### config.mk
export PLATFORM = ihp-sg13g2
export DESIGN_NAME = run_watchdog_flat
export DESIGN_NICKNAME = d
export VERILOG_FILES = /design/src/rtl/run_watchdog_if.sv /design/src/rtl/run_watchdog.sv /design/src/flat_wrapper.sv
export SDC_FILE = /design/constraint.sdc
export NUM_CORES = 1
export LEC_CHECK = 0
export BUFFER_PORTS_ARGS = -buffer_cell sg13g2_buf_4
export CORE_MARGIN = 30
export CORE_UTILIZATION = 39
export DETAILED_ROUTE_END_ITERATION = 16
export PLACE_DENSITY_LB_ADDON = 0.1
export RECOVER_POWER = 25
export REMOVE_ABC_BUFFERS = 1
export SYNTH_ARGS = -nofsm -noshare
export SYNTH_HDL_FRONTEND = slang
export SYNTH_SLANG_ARGS = --single-unit
### constraint.sdc
create_clock -name clk -period 1.6 [get_ports clk]
set_clock_uncertainty 0.2 [all_clocks]
set_input_delay 0.08 -clock clk [delete_from_list [all_inputs] [get_ports clk]]
set_output_delay 0.08 -clock clk [all_outputs]
set_load 0.005 [all_outputs]
### src/rtl/run_watchdog_if.sv
// ---------------------------------------------------------------------------
// run_watchdog_if
//   Bundle of the core-side signals observed by the run watchdog.
//   master : driven by the core (or a test harness)
//   slave  : observed by run_watchdog
// Signals
//   exception  core exception flag
//   pc         current fetch PC
//   ch_valid   per-channel access strobe
//   ch_addr    per-channel byte address, channel i at [AW*i +: AW]
// ---------------------------------------------------------------------------
interface run_watchdog_if #(
  parameter int unsigned NCH = 2,
  parameter int unsigned AW  = 32
);
  logic              exception;
  logic [AW-1:0]     pc;
  logic [NCH-1:0]    ch_valid;
  logic [NCH*AW-1:0] ch_addr;

  modport master (output exception, pc, ch_valid, ch_addr);
  modport slave  (input  exception, pc, ch_valid, ch_addr);
endinterface

### src/rtl/run_watchdog.sv
// ---------------------------------------------------------------------------
// run_watchdog
//   Run monitor for the three-stage RISC-V pipeline. While running it watches
//   the fetch PC for a hang, the exception flag, and NCH address channels for
//   out-of-range accesses. The first fault latches its cause and address,
//   the monitor drains for DRAIN_CYCLES cycles and then raises a sticky halt
//   that is released only by clear (or reset).
// Ports
//   clk         clock, rising edge
//   reset       asynchronous active-low reset
//   stall       core held; monitor returns to / stays in IDLE
//   clear       restart from DONE (ignored elsewhere)
//   bus         observed core signals (exception, pc, ch_valid, ch_addr)
//   running     state is RUN
//   halt        state is DONE (level)
//   halt_pulse  one cycle on entry to DONE
//   cause       0 none, 1 exception, 2 range, 3 timeout
//   fault_ch    channel of a range fault, else 0
//   fault_addr  offending address (range) or pc (exception / timeout)
//   cycle_cnt   cycles spent in RUN, frozen at the trigger
// ---------------------------------------------------------------------------
module run_watchdog #(
  parameter int unsigned          NCH           = 2,
  parameter int unsigned          AW            = 32,
  parameter logic [8*NCH-1:0]     CH_LIMIT_LOG2 = {8'd18, 8'd17},
  parameter int unsigned          TIMEOUT       = 100,
  parameter int unsigned          DRAIN_CYCLES  = 1,
  localparam int unsigned         FCW           = (NCH > 1) ? $clog2(NCH) : 1
) (
  input  logic                 clk,
  input  logic                 reset,
  input  logic                 stall,
  input  logic                 clear,
  run_watchdog_if.slave        bus,
  output logic                 running,
  output logic                 halt,
  output logic                 halt_pulse,
  output logic [1:0]           cause,
  output logic [FCW-1:0]       fault_ch,
  output logic [AW-1:0]        fault_addr,
  output logic [31:0]          cycle_cnt
);

  localparam int unsigned   HW         = $clog2(TIMEOUT + 1);
  localparam logic [HW-1:0] HANG_MAX   = HW'(TIMEOUT);
  localparam int unsigned   DW         = (DRAIN_CYCLES > 0) ? $clog2(DRAIN_CYCLES + 1) : 1;
  localparam logic [DW-1:0] DRAIN_INIT = DW'(DRAIN_CYCLES);
  localparam logic [DW-1:0] DRAIN_ONE  = DW'(1);

  typedef enum logic [1:0] {
    S_IDLE  = 2'd0,
    S_RUN   = 2'd1,
    S_DRAIN = 2'd2,
    S_DONE  = 2'd3
  } state_t;

  state_t        state;
  logic [AW-1:0] pc_q;
  logic [HW-1:0] hang_cnt;
  logic [HW-1:0] hang_next;
  logic [DW-1:0] drain_cnt;

  // Per-channel range check: legal iff every bit at or above the limit is 0.
  // A limit at or beyond the address width can never be exceeded.
  logic [NCH-1:0] ch_oor;

  for (genvar g = 0; g < NCH; g++) begin : g_range
    localparam int unsigned LIM = int'(CH_LIMIT_LOG2[8*g +: 8]);
    if (LIM >= AW) begin : g_never
      assign ch_oor[g] = 1'b0;
    end else begin : g_check
      assign ch_oor[g] = bus.ch_valid[g] && (|bus.ch_addr[AW*g+LIM +: AW-LIM]);
    end
  end

  // Lowest offending channel wins: scan from the top so lower indices overwrite.
  logic           oor_any;
  logic [FCW-1:0] oor_ch;
  logic [AW-1:0]  oor_addr;

  always_comb begin
    oor_any  = |ch_oor;
    oor_ch   = '0;
    oor_addr = '0;
    for (int unsigned i = NCH; i > 0; i--) begin
      if (ch_oor[i-1]) begin
        oor_ch   = FCW'(i - 1);
        oor_addr = bus.ch_addr[AW*(i-1) +: AW];
      end
    end
  end

  // Saturating count of consecutive cycles with an unchanged PC.
  always_comb begin
    hang_next = '0;
    if (bus.pc == pc_q) begin
      hang_next = (hang_cnt == HANG_MAX) ? HANG_MAX : hang_cnt + HW'(1);
    end
  end

  // Trigger priority: exception, then range, then hang (uses registered count).
  logic           trig;
  logic [1:0]     trig_cause;
  logic [FCW-1:0] trig_ch;
  logic [AW-1:0]  trig_addr;

  always_comb begin
    trig       = 1'b1;
    trig_cause = 2'd1;
    trig_ch    = '0;
    trig_addr  = bus.pc;
    if (bus.exception) begin
      trig_cause = 2'd1;
      trig_addr  = bus.pc;
    end else if (oor_any) begin
      trig_cause = 2'd2;
      trig_ch    = oor_ch;
      trig_addr  = oor_addr;
    end else if (hang_cnt == HANG_MAX) begin
      trig_cause = 2'd3;
      trig_addr  = pc_q;
    end else begin
      trig = 1'b0;
    end
  end

  always_ff @(posedge clk or negedge reset) begin
    if (!reset) begin
      state      <= S_IDLE;
      running    <= 1'b0;
      halt       <= 1'b0;
      halt_pulse <= 1'b0;
      cause      <= '0;
      fault_ch   <= '0;
      fault_addr <= '0;
      cycle_cnt  <= '0;
      pc_q       <= '0;
      hang_cnt   <= '0;
      drain_cnt  <= '0;
    end else begin
      halt_pulse <= 1'b0;
      unique case (state)
        S_IDLE: begin
          hang_cnt <= '0;
          if (!stall) begin
            state   <= S_RUN;
            running <= 1'b1;
          end
        end

        S_RUN: begin
          if (stall) begin
            // The stall cycle is still a RUN cycle, but no trigger is taken.
            state     <= S_IDLE;
            running   <= 1'b0;
            hang_cnt  <= '0;
            cycle_cnt <= cycle_cnt + 32'd1;
            pc_q      <= bus.pc;
          end else if (trig) begin
            // Triggering cycle is not counted: cycle_cnt freezes here.
            running    <= 1'b0;
            cause      <= trig_cause;
            fault_ch   <= trig_ch;
            fault_addr <= trig_addr;
            if (DRAIN_CYCLES == 0) begin
              state      <= S_DONE;
              halt       <= 1'b1;
              halt_pulse <= 1'b1;
            end else begin
              state     <= S_DRAIN;
              drain_cnt <= DRAIN_INIT;
            end
          end else begin
            cycle_cnt <= cycle_cnt + 32'd1;
            pc_q      <= bus.pc;
            hang_cnt  <= hang_next;
          end
        end

        S_DRAIN: begin
          if (drain_cnt == DRAIN_ONE) begin
            state      <= S_DONE;
            halt       <= 1'b1;
            halt_pulse <= 1'b1;
            drain_cnt  <= '0;
          end else begin
            drain_cnt <= drain_cnt - DRAIN_ONE;
          end
        end

        S_DONE: begin
          if (clear) begin
            state      <= S_IDLE;
            halt       <= 1'b0;
            cause      <= '0;
            fault_ch   <= '0;
            fault_addr <= '0;
            cycle_cnt  <= '0;
            hang_cnt   <= '0;
          end
        end

        default: state <= S_IDLE;
      endcase
    end
  end

endmodule
### src/flat_wrapper.sv
// flat-port wrapper written by rule: the top's interface ports become plain ports
module run_watchdog_flat 
#(
  parameter int unsigned          NCH           = 2,
  parameter int unsigned          AW            = 32,
  parameter logic [8*NCH-1:0]     CH_LIMIT_LOG2 = {8'd18, 8'd17},
  parameter int unsigned          TIMEOUT       = 100,
  parameter int unsigned          DRAIN_CYCLES  = 1,
  localparam int unsigned         FCW           = (NCH > 1) ? $clog2(NCH) : 1
)
  (clk, reset, stall, clear, running, halt, halt_pulse, cause, fault_ch, fault_addr, cycle_cnt, bus_exception, bus_pc, bus_ch_valid, bus_ch_addr);
  run_watchdog_if #(.NCH(NCH), .AW(AW)) bus_i ();
  input  logic clk;
  input  logic reset;
  input  logic stall;
  input  logic clear;
  output logic running;
  output logic halt;
  output logic halt_pulse;
  output logic [1:0] cause;
  output logic [FCW-1:0] fault_ch;
  output logic [AW-1:0] fault_addr;
  output logic [31:0] cycle_cnt;
  input wire logic [$bits(bus_i.exception)-1:0] bus_exception;
  input wire logic [$bits(bus_i.pc)-1:0] bus_pc;
  input wire logic [$bits(bus_i.ch_valid)-1:0] bus_ch_valid;
  input wire logic [$bits(bus_i.ch_addr)-1:0] bus_ch_addr;
  assign bus_i.exception = bus_exception;
  assign bus_i.pc = bus_pc;
  assign bus_i.ch_valid = bus_ch_valid;
  assign bus_i.ch_addr = bus_ch_addr;
  run_watchdog #(.NCH(NCH), .AW(AW), .CH_LIMIT_LOG2(CH_LIMIT_LOG2), .TIMEOUT(TIMEOUT), .DRAIN_CYCLES(DRAIN_CYCLES)) u_core (.clk(clk), .reset(reset), .stall(stall), .clear(clear), .bus(bus_i), .running(running), .halt(halt), .halt_pulse(halt_pulse), .cause(cause), .fault_ch(fault_ch), .fault_addr(fault_addr), .cycle_cnt(cycle_cnt));
endmodule
# Word-level counts from Yosys, hierarchy flattened
# Cells that the tools add are included.
# Widths: inputs -> output; s select.
# totals
reg_bits	112
out_inout_bits	70
wordCells	101
# classes
addsub	3
eq_ne	13
muxes	55
reduce_logical	19
# ops
operator	count
$mux 32	12
$pmux 32 s2	2
$mux 7	5
$add 32x1->32 const B	1
$eq 32x32->1	1
$pmux 7 s3	1
$mux 2	10
$mux 1	19
$reduce_and 3->1	5
$reduce_or 15->1	1
$reduce_or 14->1	1
$ne 2x2->1 const B	4
$pmux 1 s2	4
$pmux 2 s4	1
$reduce_and 4->1	2
$reduce_bool 2->1	4
$add 7x1->7 const B	1
$eq 7x7->1 const B	1
$eq 2x2->1 const B	2
$ne 2x1->1 const B	2
$pmux 2 s2	1
$ne 3x2->1 const B	1
$ne 3x3->1 const B	1
$reduce_bool 3->1	1
6 further kinds	7

# Logic depth before layout (Yosys ltp)
# Gate-level depths: netlist of run 1.
# depth
ltp_word	9
mapped_depth	12
depth_no_buf	6

# Worst setup path before layout of run 1
# OpenSTA, ideal clock, no wires.
# synth_timing
path_kind	reg2reg
start	register u_core.hang_cnt[0]
end	register u_core.fault_addr[29]
setup_time_ns	0.125
arrival_time_ns	1.315
t_required_ns	1.275
path_slack_ns	-0.039
path_stages_with_launch	10
path_cell_list	dfrbpq_1 -> buf_8 -> or2_1 -> nor4_2 -> buf_8 -> buf_1 -> mux2_1 -> mux2_1 -> a221oi_1 -> o21ai_1
# synth_via
elab_chain_len	7
# synth_rtl
item	line	rtl
start, declared	run_watchdog.sv:59	logic [HW-1:0] hang_cnt;
start signal, assigned	run_watchdog.sv:176	hang_cnt <= hang_next;
$eq 7x7->1 (*)	run_watchdog.sv:119	end else if (hang_cnt == HANG_MAX) begin
$mux 32	run_watchdog.sv:119	
$mux 32	run_watchdog.sv:115	end else if (oor_any) begin
$mux 32	run_watchdog.sv:112	if (bus.exception) begin
$mux 32	run_watchdog.sv:159	end else if (trig) begin
$mux 32	run_watchdog.sv:152	if (stall) begin
$pmux 32 s2	run_watchdog.sv:142	unique case (state)
end signal, assigned	run_watchdog.sv:164	fault_addr <= trig_addr;
end, declared	run_watchdog.sv:40	output logic [AW-1:0] fault_addr,
# Every way passes the cells marked *; elsewhere a longest branch is shown, timed or not. The select of a mux whose other input is x is not followed.
# A chain may end at the register's enable or synchronous reset.

# Worst setup path after layout of run 1
# layout_timing
start	register u_core.hang_cnt[3]
end	register u_core.fault_addr[30]
# Same word-level chain as after synthesis.

==> results of run 1 <==
flip-flops by register name, summed over array words and instances (netlist names):
| signal | flops |
|---|---|
| u_core.running | 1 |
| u_core.fault_ch | 1 |
| u_core.cause | 2 |
| u_core.pc_q | 32 |
| u_core.drain_cnt | 1 |
| u_core.hang_cnt | 7 |
| u_core.state | 2 |
| u_core.fault_addr | 32 |
| u_core.halt_pulse | 1 |
| u_core.halt | 1 |
| u_core.cycle_cnt | 32 |
cell usage after synthesis (all sizes together):
| library cell | instances |
|---|---|
| xor2 | 29 |
| and2 | 28 |
| nor3 | 17 |
| nand4 | 14 |
| a22oi | 11 |
| nand3b | 2 |
| nand2b | 11 |
| a21o | 28 |
| nor2b | 5 |
| or2 | 5 |
| xnor2 | 4 |
| buf | 65 |
| nand3 | 42 |
| nor2 | 30 |
| o21ai | 90 |
| inv | 19 |
| or3 | 8 |
| and3 | 6 |
| mux2 | 106 |
| a21oi | 40 |
| dfrbpq | 112 |
| and4 | 6 |
| nor4 | 24 |
| nand2 | 27 |
| a221oi | 11 |
critical path: cells and delay by family (launching register included):
kind / cells / cell delay, ns
multiplexers: 2 / 0.29
AO/OA/AOI/OAI: 2 / 0.30
AND/OR/NAND/NOR: 2 / 0.27
flip-flops: 1 / 0.17
buffers and inverters: 3 / 0.28
timing repair:
item                       4_1_cts  5_1_grt
pin swaps                       15       37
setup endpoints to repair       93      101
gates cloned                     0        0
gates resized for setup         20       45
hold endpoints to repair        83        1
hold buffers                    98        1
setup buffers                    8       12
area by class of cell:
cell class	instances	area, µm²	share of cell area, %
multi-input combinational	544	6717	34.59
timing repair buffer	454	6352	32.71
inverter	19	110.7	0.5699
sequential	112	5490	28.27
clock buffer	17	749.3	3.859
per-layer routing:
layer	GRT usage (%)	vias to the layer above
Metal2	21.70	3396
Metal1	-	3573
Metal3	13.04	197
Metal5	0	-
Metal4	0.2302	3
final timing paths:
path	depth (start not counted)	startpoint	slack, ns	endpoint
worst min register to register	2	u_core.fault_addr[29]$_DFFE_PN0P_	0.09	u_core.fault_addr[29]$_DFFE_PN0P_
max in group asynchronous	5	reset	0.26	u_core.pc_q[26]$_DFFE_PN0P_
min in group asynchronous	2	reset	0.30	u_core.fault_addr[3]$_DFFE_PN0P_
worst min-delay path	5	bus_ch_addr[51]	0.03	u_core.fault_addr[19]$_DFFE_PN0P_
worst max register to register	9	u_core.hang_cnt[3]$_DFFE_PN0P_	-0.05	u_core.fault_addr[30]$_DFFE_PN0P_
worst max-delay path	9	u_core.hang_cnt[3]$_DFFE_PN0P_	-0.05	u_core.fault_addr[30]$_DFFE_PN0P_
where the power goes:
part	internal [µW]	total [µW]	switching (µW)
Clock	1500	2310	814
Combinational	2020	3450	1430
Sequential	5190	5680	493
cell families after synthesis:
family / Yosys count / share of synthesized area [%]
and+or+nand+nor: 225 / 18.26
muxes: 106 / 14.88
DFF: 112 / 42.44
AOI/OAI and AO/OA: 180 / 14.07
buffers and inverters: 84 / 6.639
xor gates and xnor gates: 33 / 3.705
through the flow:
step           util, %  power, µW  setup WS, ns  hold WS, ns  setup TNS, ns
6_report         58.99      11450      -0.04933      0.03321        -0.2335
3_3_place_gp     49.86       8732       -0.1730      0.08408         -5.459
3_5_place_dp     49.86       8806       -0.1978      0.08870         -6.767
4_1_cts          57.66      11390      -0.05249      0.01648        -0.4623
2_1_floorplan        -       6973        -2.355     -0.03846        -165.33
5_1_grt          58.99      11960       -0.1611      0.01882         -6.607
==> impl_metrics.yaml, run 1 <==
yosys:
  synth_sequential_area_ratio_pct: 42.44
  synth-seq-cells: 112
  synth.yosys.warnings: 1
  yosysUniqueCellTypes: 39
  syn_area_per_cell_um2: 17.47
  synth_top_area_share_pct: 42.44
  top_cells_by_area_synth: "dfrbpq_1 (42%), mux2_1 (15%), o21ai_1 (6.3%), xor2_1 (3.3%), nor4_2 (3.0%)"
  gate_count_of_the_mapped_netlist: 740
  netlist.top_cell.by_area: "dfrbpq_1"
  synth.cell_area_um2: 12930
route:
  avgRoutedWirePerCell_um: 33.05
  viasPerCell: 6.256
  drt_pre_antenna_iters: 4
  initialDrtViolationCount: 420
  drc_violations: 0
  route.antenna.remaining_nets: 0
  wl_metal2_mm: 20.23
  metal4RoutedLength_mm: 1.259
  dr_total_vias: 7169
  route.metal3.wl_mm: 16.35
  routed.top_layer: "Metal5"
  drt-total-wl_mm: 37.87
clock_tree:
  cts_inserted_buffers: 17
  cts_tree: "done"
  clk_root_buffer_cell: "buf_8"
  cts-root-to-sink-buffers: 2
  clkLatencyLatePin_ns: 0.30
  cts_htree_levels: 4
  clkTransAtPathRegs_ns: 0.03
  cts.sinks: 112
place:
  gp_routability_congestion: 0.5586
  dp.cells: 1016
  detailed_placement_hpwl_mm: 29.82
  total_cell_area_at_the_placement_stage_um2: 16410
  placement.io_buffers: 172
floorplanning:
  die-height_um: 242.1
  io_pins: 173
  fp.dieW_um: 242.1
  num_rows: 48
  initial_utilization_pct: 39.27
  tap-cell-count: 0
  die_area_um2: 58600
  core_um2: 32920
run_status:
  failed_checks: "max-fanout violations, negative setup slack"
  status: "complete, but fails checks"
power_and_ir_drop:
  power.static_leakage_uw: 1.029
  power.density_nw_per_um2: 589.5
  vdd.ir_drop.worst_mv: 10.37
critical_path:
  critical_path_arrival_ns: 1.63
  worstSetupStartpointType: "flop"
  worstSetupPathType: "flop to flop"
  critical_path.endpoint_type: "flop"
  delay_of_the_slowest_cell_on_the_worst_path_ns: 0.21
  timing.critical_path.required_ns: 1.58
  path_max_fanout: 4
  critical_path.cell_chain: "or2_1 > nor4_2 > buf_8 > buf_1 > buf_8 > mux2_1 > mux2_1 > a221oi_1 > o21ai_1"
  critical_path_s_slowest_cell: "a221oi_1"
finish:
  most_common_cell_after_layout_fill_and_taps_aside: "buf_4"
  drive_gt1_share_pct: 26.88
  antennaDiodeCount: 0
  finish.instance_area_um2: 19420
  post_synthesis_to_final_layout_area_growth_pct: 50.22
  final_cell_count_no_fill: 1146
  fillCellCount: 1679
  layout.cells.most_common_list: "buf_4 (174), buf_1 (115), dfrbpq_1 (110)"
  finalNetCount: 1251
timing:
  grt_setup_unrepaired: "yes"
  fanout_violations: 1
  min_tclk_post_route_ns: 1.649
  setup_slack_ns: -0.04933
  number_of_failing_hold_endpoints_at_the_final_stage: 0
  max_slew_margin_pct: 89.46
  layout_worst_path_cycle_share_pct: 103.1
  setup_viol: 14
  max_freq_ghz: 0.6063
  slew_violations: 0
  max_slew.worst_pin.slew_ns: 0.2644
global_route:
  grt_first_pass_wirelength_mm: 56.12
  grt_overflow_total: 0
  number_of_antenna_violations_at_the_first_check_in_global_routing: 0
  via_count_of_the_first_global_routing_pass: 7480
  grt_max_degree: 17
  globalRouteTotalUtil_pct: 8.508
worst_hold_path:
  timing.hold.worst.class: "input pin to flop"
job:
  timing.max_cap.violations: 0
Note: power is estimated with default switching activity, not from simulation.
==> inputs of run 2 (changes only) <==
--- a/config.mk
+++ b/config.mk
@@ -9,7 +9,7 @@
 export CORE_MARGIN = 30
 export CORE_UTILIZATION = 39
 export DETAILED_ROUTE_END_ITERATION = 16
-export PLACE_DENSITY_LB_ADDON = 0.1
+export PLACE_DENSITY = 0.61
 export RECOVER_POWER = 25
 export REMOVE_ABC_BUFFERS = 1
 export SYNTH_ARGS = -nofsm -noshare
==> constraint.sdc (replaced) <==
create_clock -name clk -period 1.85 [get_ports clk]
set_clock_uncertainty 0.2 [all_clocks]
set_input_delay 0.0925 -clock clk [delete_from_list [all_inputs] [get_ports clk]]
set_output_delay 0.0925 -clock clk [all_outputs]
set_load 0.005 [all_outputs]
==> run 2 against run 1 <==
  * The flow finishes with violations (max-fanout violations)
  * Non-clock buffer count fell by 45
  * Largest power group unchanged
  * Critical endpoint is now u_core.fault_addr[24]$_DFFE_PN0P_
  * First-iteration DRC count down 15%
  * Sequential cell count is the same
  * Core utilization down 3.5 points
  * Via count decreased by 4.5%
  * Critical path depth rose by 2
  * Setup slack improved by 0.13 ns
  * Sequential power decreased by 14%
  * Count of clock-buffer cells in the layout is the same
  * Register-to-register slack improved by 0.20 ns
  * Largest cell class unchanged
  * Final area decreased by 5.9%
==> impl_metrics.yaml, run 2 (same netlist as run 1, synthesis figures left out) <==
floorplanning:
  num_rows: 48
  tap-cell-count: 0
  die_area_um2: 58600
  core_um2: 32920
  fp.dieW_um: 242.1
  initial_utilization_pct: 39.27
  io_pins: 173
  die-height_um: 242.1
route:
  initialDrtViolationCount: 357
  dr_total_vias: 6843
  drt-total-wl_mm: 36.62
  viasPerCell: 6.215
  drc_violations: 0
  drt_pre_antenna_iters: 4
  avgRoutedWirePerCell_um: 33.26
  route.antenna.remaining_nets: 0
critical_path:
  timing.reg2reg.setup_slack_ns: 0.15
  crit_start: "bus_ch_addr[17]"
  critical_path.endpoint_type: "flop"
  worstSetupPathType: "input pin to flop"
  timing.critical_path.required_ns: 1.83
  delay_of_the_slowest_cell_on_the_worst_path_ns: 0.36
  critical_path_s_slowest_cell: "dlygate4sd3_1"
  path_max_fanout: 7
  critical_path_arrival_ns: 1.76
  worstSetupStartpointType: "input pin"
  critical_path.cell_chain: "dlygate4sd3_1 > buf_4 > nor4_2 > buf_1 > and2_2 > a21o_1 > buf_1 > buf_2 > nor3_1 > a221oi_1 > a21o_1"
  worst_r2r_endpoint: "u_core.cycle_cnt[26]$_DFFE_PN0P_"
  crit-reg2reg-launch: "u_core.cycle_cnt[11]$_DFFE_PN0P_"
  reg2reg_depth: 7
clock_tree:
  cts-root-to-sink-buffers: 2
  clk_root_buffer_cell: "buf_8"
  cts_inserted_buffers: 17
  clkTransAtPathRegs_ns: 0.03
  cts_htree_levels: 4
  cts_tree: "done"
  cts.sinks: 112
  clkLatencyLatePin_ns: 0.30
timing:
  fanout_violations: 1
  max_freq_ghz: 0.5641
  layout_worst_path_cycle_share_pct: 95.82
  min_tclk_post_route_ns: 1.773
  max_slew.worst_pin.slew_ns: 0.5132
  number_of_failing_hold_endpoints_at_the_final_stage: 0
  max_slew_margin_pct: 79.53
  fin_worst_hold_slack_ns: 0.04988
  slew_violations: 0
  setup_viol: 0
  setup_slack_ns: 0.07725
finish:
  multiInputGateArea_um2: 6583
  post_synthesis_to_final_layout_area_growth_pct: 41.42
  layout.cells.most_common_list: "buf_4 (136), buf_1 (120), dfrbpq_1 (111)"
  area_occupied_by_registers_um2: 5489
  largestRegisters: "u_core.cycle_cnt: 32 flops, u_core.fault_addr: 32 flops, u_core.pc_q: 32 flops"
  antennaDiodeCount: 0
  most_common_cell_after_layout_fill_and_taps_aside: "buf_4"
  finalNetCount: 1206
  fillCellCount: 1741
  drive_gt1_share_pct: 19.98
power_and_ir_drop:
  vdd.ir_drop.worst_mv: 7.052
  power.density_nw_per_um2: 517.9
  power.static_leakage_uw: 1.077
global_route:
  via_count_of_the_first_global_routing_pass: 7227
  grt_max_degree: 17
  grt_first_pass_wirelength_mm: 54.37
  grt_overflow_total: 0
  number_of_antenna_violations_at_the_first_check_in_global_routing: 0
  globalRouteTotalUtil_pct: 8.244
worst_hold_path:
  hold_path_startpoint: "bus_ch_addr[27]"
  worstHoldEndpoint: "u_core.fault_addr[27]$_DFFE_PN0P_"
  timing.hold.worst.class: "input pin to flop"
  number_of_stages_on_the_worst_hold_path: 3
job:
  timing.max_cap.violations: 0
place:
  placement.io_buffers: 172
  place_worst_setup_slack_ns: 0.004643
  detailed_placement_hpwl_mm: 28.93
  gp_routability_congestion: 0.5683
run_status:
  status: "complete, but fails checks"
  failed_checks: "max-fanout violations"
[run 2: cell count changes in the layout (fill, tap and decap cells not counted), moves of 7 or more]
cell and change:
a21oi_1 +12, buf_2 -7, buf_16 -8, a21oi_2 -12
buf_8 -11, dlygate4sd2_1 +16, buf_4 -38
[run 2: metrics by stage]
step	setup TNS [ns]	total power [µW]	cells	util (%)	instance area, µm²
global route	-0.08442	9933	1101	55.53	18280
CTS	0	9656	1094	55.73	18350
floorplan	-137.66	6031	675	-	12180
global placement	-0.02473	7494	974	48.34	15910
detailed placement	0	7512	974	48.34	15910
finish	0	9469	1101	55.53	18280
[run 2: area by class of cell]
type / count / area share, %
Clock buffer: 17 / 4.099
Inverter: 19 / 0.6054
Multi-Input combinational cell: 544 / 36.01
Sequential cell: 112 / 30.02
Timing Repair Buffer: 409 / 29.27
[run 2: critical path: cells and delay by family]
family	cells	cell delay [ns]
buffers and inverters	5	0.91
AOI/OAI and AO/OA	3	0.43
and+or+nand+nor	3	0.32
[run 2: repair_timing]
| action | 4_1_cts | 5_1_grt |
|---|---|---|
| endpoints found under the setup margin | 0 | 48 |
| setup buffers | 0 | 16 |
| hold buffers | 103 | 0 |
| resized for setup | 0 | 23 |
| hold endpoints to repair | 82 | 0 |
[run 2: worst max path at each step]
stage,end,depth (start not counted)
floorplan,u_core.pc_q[0]$_DFFE_PN0P_,5
global placement,u_core.fault_addr[21]$_DFFE_PN0P_,10
detailed placement,u_core.fault_addr[21]$_DFFE_PN0P_,10
CTS,u_core.fault_addr[21]$_DFFE_PN0P_,8
global route,u_core.hang_cnt[4]$_DFFE_PN0P_,8
finish,u_core.fault_addr[24]$_DFFE_PN0P_,11
[run 2: where the power goes]
group	internal, µW	switching [µW]
Clock	1300	687
Combinational	1420	1180
Sequential	4480	410
[run 2: routing by layer]
layer	global-route usage [%]	part of all wire [%]	wire length, µm
Metal5	0	0	0
Metal4	0.1708	2.9	1045
Metal3	13.71	46	17010
Metal2	19.71	51	18570
==> inputs of run 3 (changes only) <==
--- a/config.mk
+++ b/config.mk
@@ -9,7 +9,6 @@
 export CORE_MARGIN = 30
 export CORE_UTILIZATION = 39
 export DETAILED_ROUTE_END_ITERATION = 16
-export PLACE_DENSITY = 0.61
 export RECOVER_POWER = 25
 export REMOVE_ABC_BUFFERS = 1
 export SYNTH_ARGS = -nofsm -noshare
==> run 3 against run 2 <==
  * The flow still finishes with violations (max-fanout violations)
  * Die area unchanged
  * Core utilization is 0.72 points lower
  * Register-to-register slack worse by 0.05 ns
  * Wire length grew 0.57%
  * Via count is 0.70% higher
  * Maximum frequency down 2.7%
==> impl_metrics.yaml, run 3 (same netlist as run 1, synthesis figures left out) <==
finish:
  most_common_cell_after_layout_fill_and_taps_aside: "buf_4"
  finalNetCount: 1194
  antennaDiodeCount: 0
  post_synthesis_to_final_layout_area_growth_pct: 39.59
  drive_gt1_share_pct: 19.93
  area_occupied_by_registers_um2: 5489
  finalCoreUtilization_pct: 54.82
  multiInputGateArea_um2: 6592
  layout.cells.most_common_list: "buf_4 (136), dfrbpq_1 (111), mux2_1 (106), buf_1 (106), dlygate4sd3_1 (102)"
  fillCellCount: 1753
  largestRegisters: "u_core.cycle_cnt: 32 flops, u_core.fault_addr: 32 flops, u_core.pc_q: 32 flops"
worst_hold_path:
  hold_path_startpoint: "u_core.cause[1]$_DFFE_PN0P_"
  timing.hold.worst.class: "flop to flop"
clock_tree:
  clkLatencyLatePin_ns: 0.31
  cts_htree_levels: 4
  cts_inserted_buffers: 17
  cts.sinks: 112
  clk_root_buffer_cell: "buf_8"
  cts-root-to-sink-buffers: 2
  clkTransAtPathRegs_ns: 0.03
  cts_tree: "done"
timing:
  layout_worst_path_cycle_share_pct: 98.49
  setup-tns-final_ns: 0
  min_tclk_post_route_ns: 1.822
  max_slew_margin_pct: 84.49
  number_of_failing_hold_endpoints_at_the_final_stage: 0
  slew_violations: 0
  fanout_violations: 1
  setup_viol: 0
  max_slew.worst_pin.slew_ns: 0.3889
  max_freq_ghz: 0.5488
  setup_slack_ns: 0.02799
  grt_setup_unrepaired: "yes"
power_and_ir_drop:
  power.share.switching_pct: 23.87
  internal_power_uw: 7129
  power_switching_uw: 2235
  power.static_leakage_uw: 1.084
  report.power.total_uw: 9366
  power.density_nw_per_um2: 519.0
  p_seq_share_pct: 52.4
  comb_power_share_pct: 26.5
  vdd.ir_drop.worst_mv: 11.87
  clock_power_share_pct: 21.1
route:
  route.antenna.remaining_nets: 0
  drc_violations: 0
  dr_total_vias: 6891
  drt_pre_antenna_iters: 5
  initialDrtViolationCount: 476
  avgRoutedWirePerCell_um: 33.82
  viasPerCell: 6.328
  drt-total-wl_mm: 36.83
place:
  placement.io_buffers: 172
  gp_routability_congestion: 0.5437
  place_worst_setup_slack_ns: 0.05713
  detailed_placement_hpwl_mm: 28.48
global_route:
  grt_max_degree: 17
  globalRouteTotalUtil_pct: 8.270
  grt_first_pass_wirelength_mm: 54.16
  via_count_of_the_first_global_routing_pass: 7144
  number_of_antenna_violations_at_the_first_check_in_global_routing: 0
  grt_overflow_total: 0
critical_path:
  timing.critical_path.mode_cell: "buf_4"
  crit_start: "bus_ch_addr[51]"
  critical_path.endpoint_type: "flop"
  delay_of_the_slowest_cell_on_the_worst_path_ns: 0.37
  critical_path.cell_chain: "dlygate4sd3_1 > buf_4 > nor4_2 > nand4_1 > buf_4 > a221oi_1 > buf_2 > o21ai_1 > buf_4 > buf_4 > mux2_1"
  critical_path_s_slowest_cell: "dlygate4sd3_1"
  path_delay_family: "buffers and inverters"
  worstSetupStartpointType: "input pin"
  crit-reg2reg-launch: "u_core.hang_cnt[3]$_DFFE_PN0P_"
  timing.critical_path.required_ns: 1.83
  worstSetupPathType: "input pin to flop"
  critical_path_arrival_ns: 1.81
  buffers_and_inverters_on_the_worst_path: 6
  path_max_fanout: 8
floorplanning:
  io_pins: 173
  fp.dieW_um: 242.1
  core_um2: 32920
  num_rows: 48
  die_area_um2: 58600
  die-height_um: 242.1
  tap-cell-count: 0
  initial_utilization_pct: 39.27
job:
  timing.max_cap.violations: 0
run_status:
  status: "complete, but fails checks"
  failed_checks: "max-fanout violations"
[run 3: changes by cell type in the layout (fill, tap and decap cells not counted), sizes merged]
| cell | change |
|---|---|
| buf | -19 |
| dlygate4sd3 | +6 |
| dlygate4sd2 | +1 |
[run 3: path summary, 6_finish.rpt]
path | depth (start not counted) | endpoint | slack (ns)
hold / removal | 2 | u_core.cause[1]$_DFFE_PN0P_ | 0.08
min in group asynchronous | 3 | u_core.pc_q[13]$_DFFE_PN0P_ | 0.41
max in group asynchronous | 5 | u_core.cycle_cnt[12]$_DFFE_PN0P_ | 0.52
setup / recovery | 11 | u_core.pc_q[26]$_DFFE_PN0P_ | 0.03
setup reg to reg | 8 | u_core.fault_addr[27]$_DFFE_PN0P_ | 0.10
hold reg to reg | 2 | u_core.cause[1]$_DFFE_PN0P_ | 0.08
[run 3: metal layers]
metal / part of all wire, % / wire (µm) / track usage [%]
Metal4: 4.7 / 1713 / 0.4677
Metal2: 51 / 18770 / 20.10
Metal5: 0.065 / 24 / 0
Metal3: 44 / 16320 / 13.27
[run 3: repair_timing]
item                                   CTS  global route
hold buffers                           102             0
gates resized for setup                  0             7
setup buffers                            0             6
endpoints found under the hold margin   86             0
setup endpoints to repair                0            80
[run 3: power by group through the flow]
stage / clock network [µW] / logic [µW] / registers [µW]
2_1_floorplan: 0 / 1190 / 4840
3_3_place_gp: 0 / 2440 / 4960
3_5_place_dp: 0 / 2480 / 4960
4_1_cts: 2010 / 2620 / 4940
5_1_grt: 2090 / 2720 / 4980
6_report: 1980 / 2480 / 4900
[run 3: through the flow]
| stage | instance area, µm² | cells | hold slack, ns |
|---|---|---|---|
| finish | 18050 | 1089 | 0.08302 |
| global route | 18050 | 1089 | 0.09698 |
| CTS | 18080 | 1083 | 0.09172 |
| detailed placement | 15670 | 964 | 0.08306 |
| global placement | 15670 | 964 | 0.08074 |
| floorplan | 12180 | 675 | -0.02596 |
[run 3: layout make-up]
class,count,share of cell area (%)
sequential,112,30.41
multi-input combinational,544,36.53
clock buffer,17,4.152
inverter,19,0.6133
timing repair buffer,397,28.29
[run 3: worst register-to-register path, delay by kind of cell (launching register included)]
family	cells	stage delay, ns
AO/OA/AOI/OAI	2	0.29
multiplexers	2	0.31
flip-flops	1	0.20
AND/OR/NAND/NOR	2	0.29
buffers and inverters	2	0.35
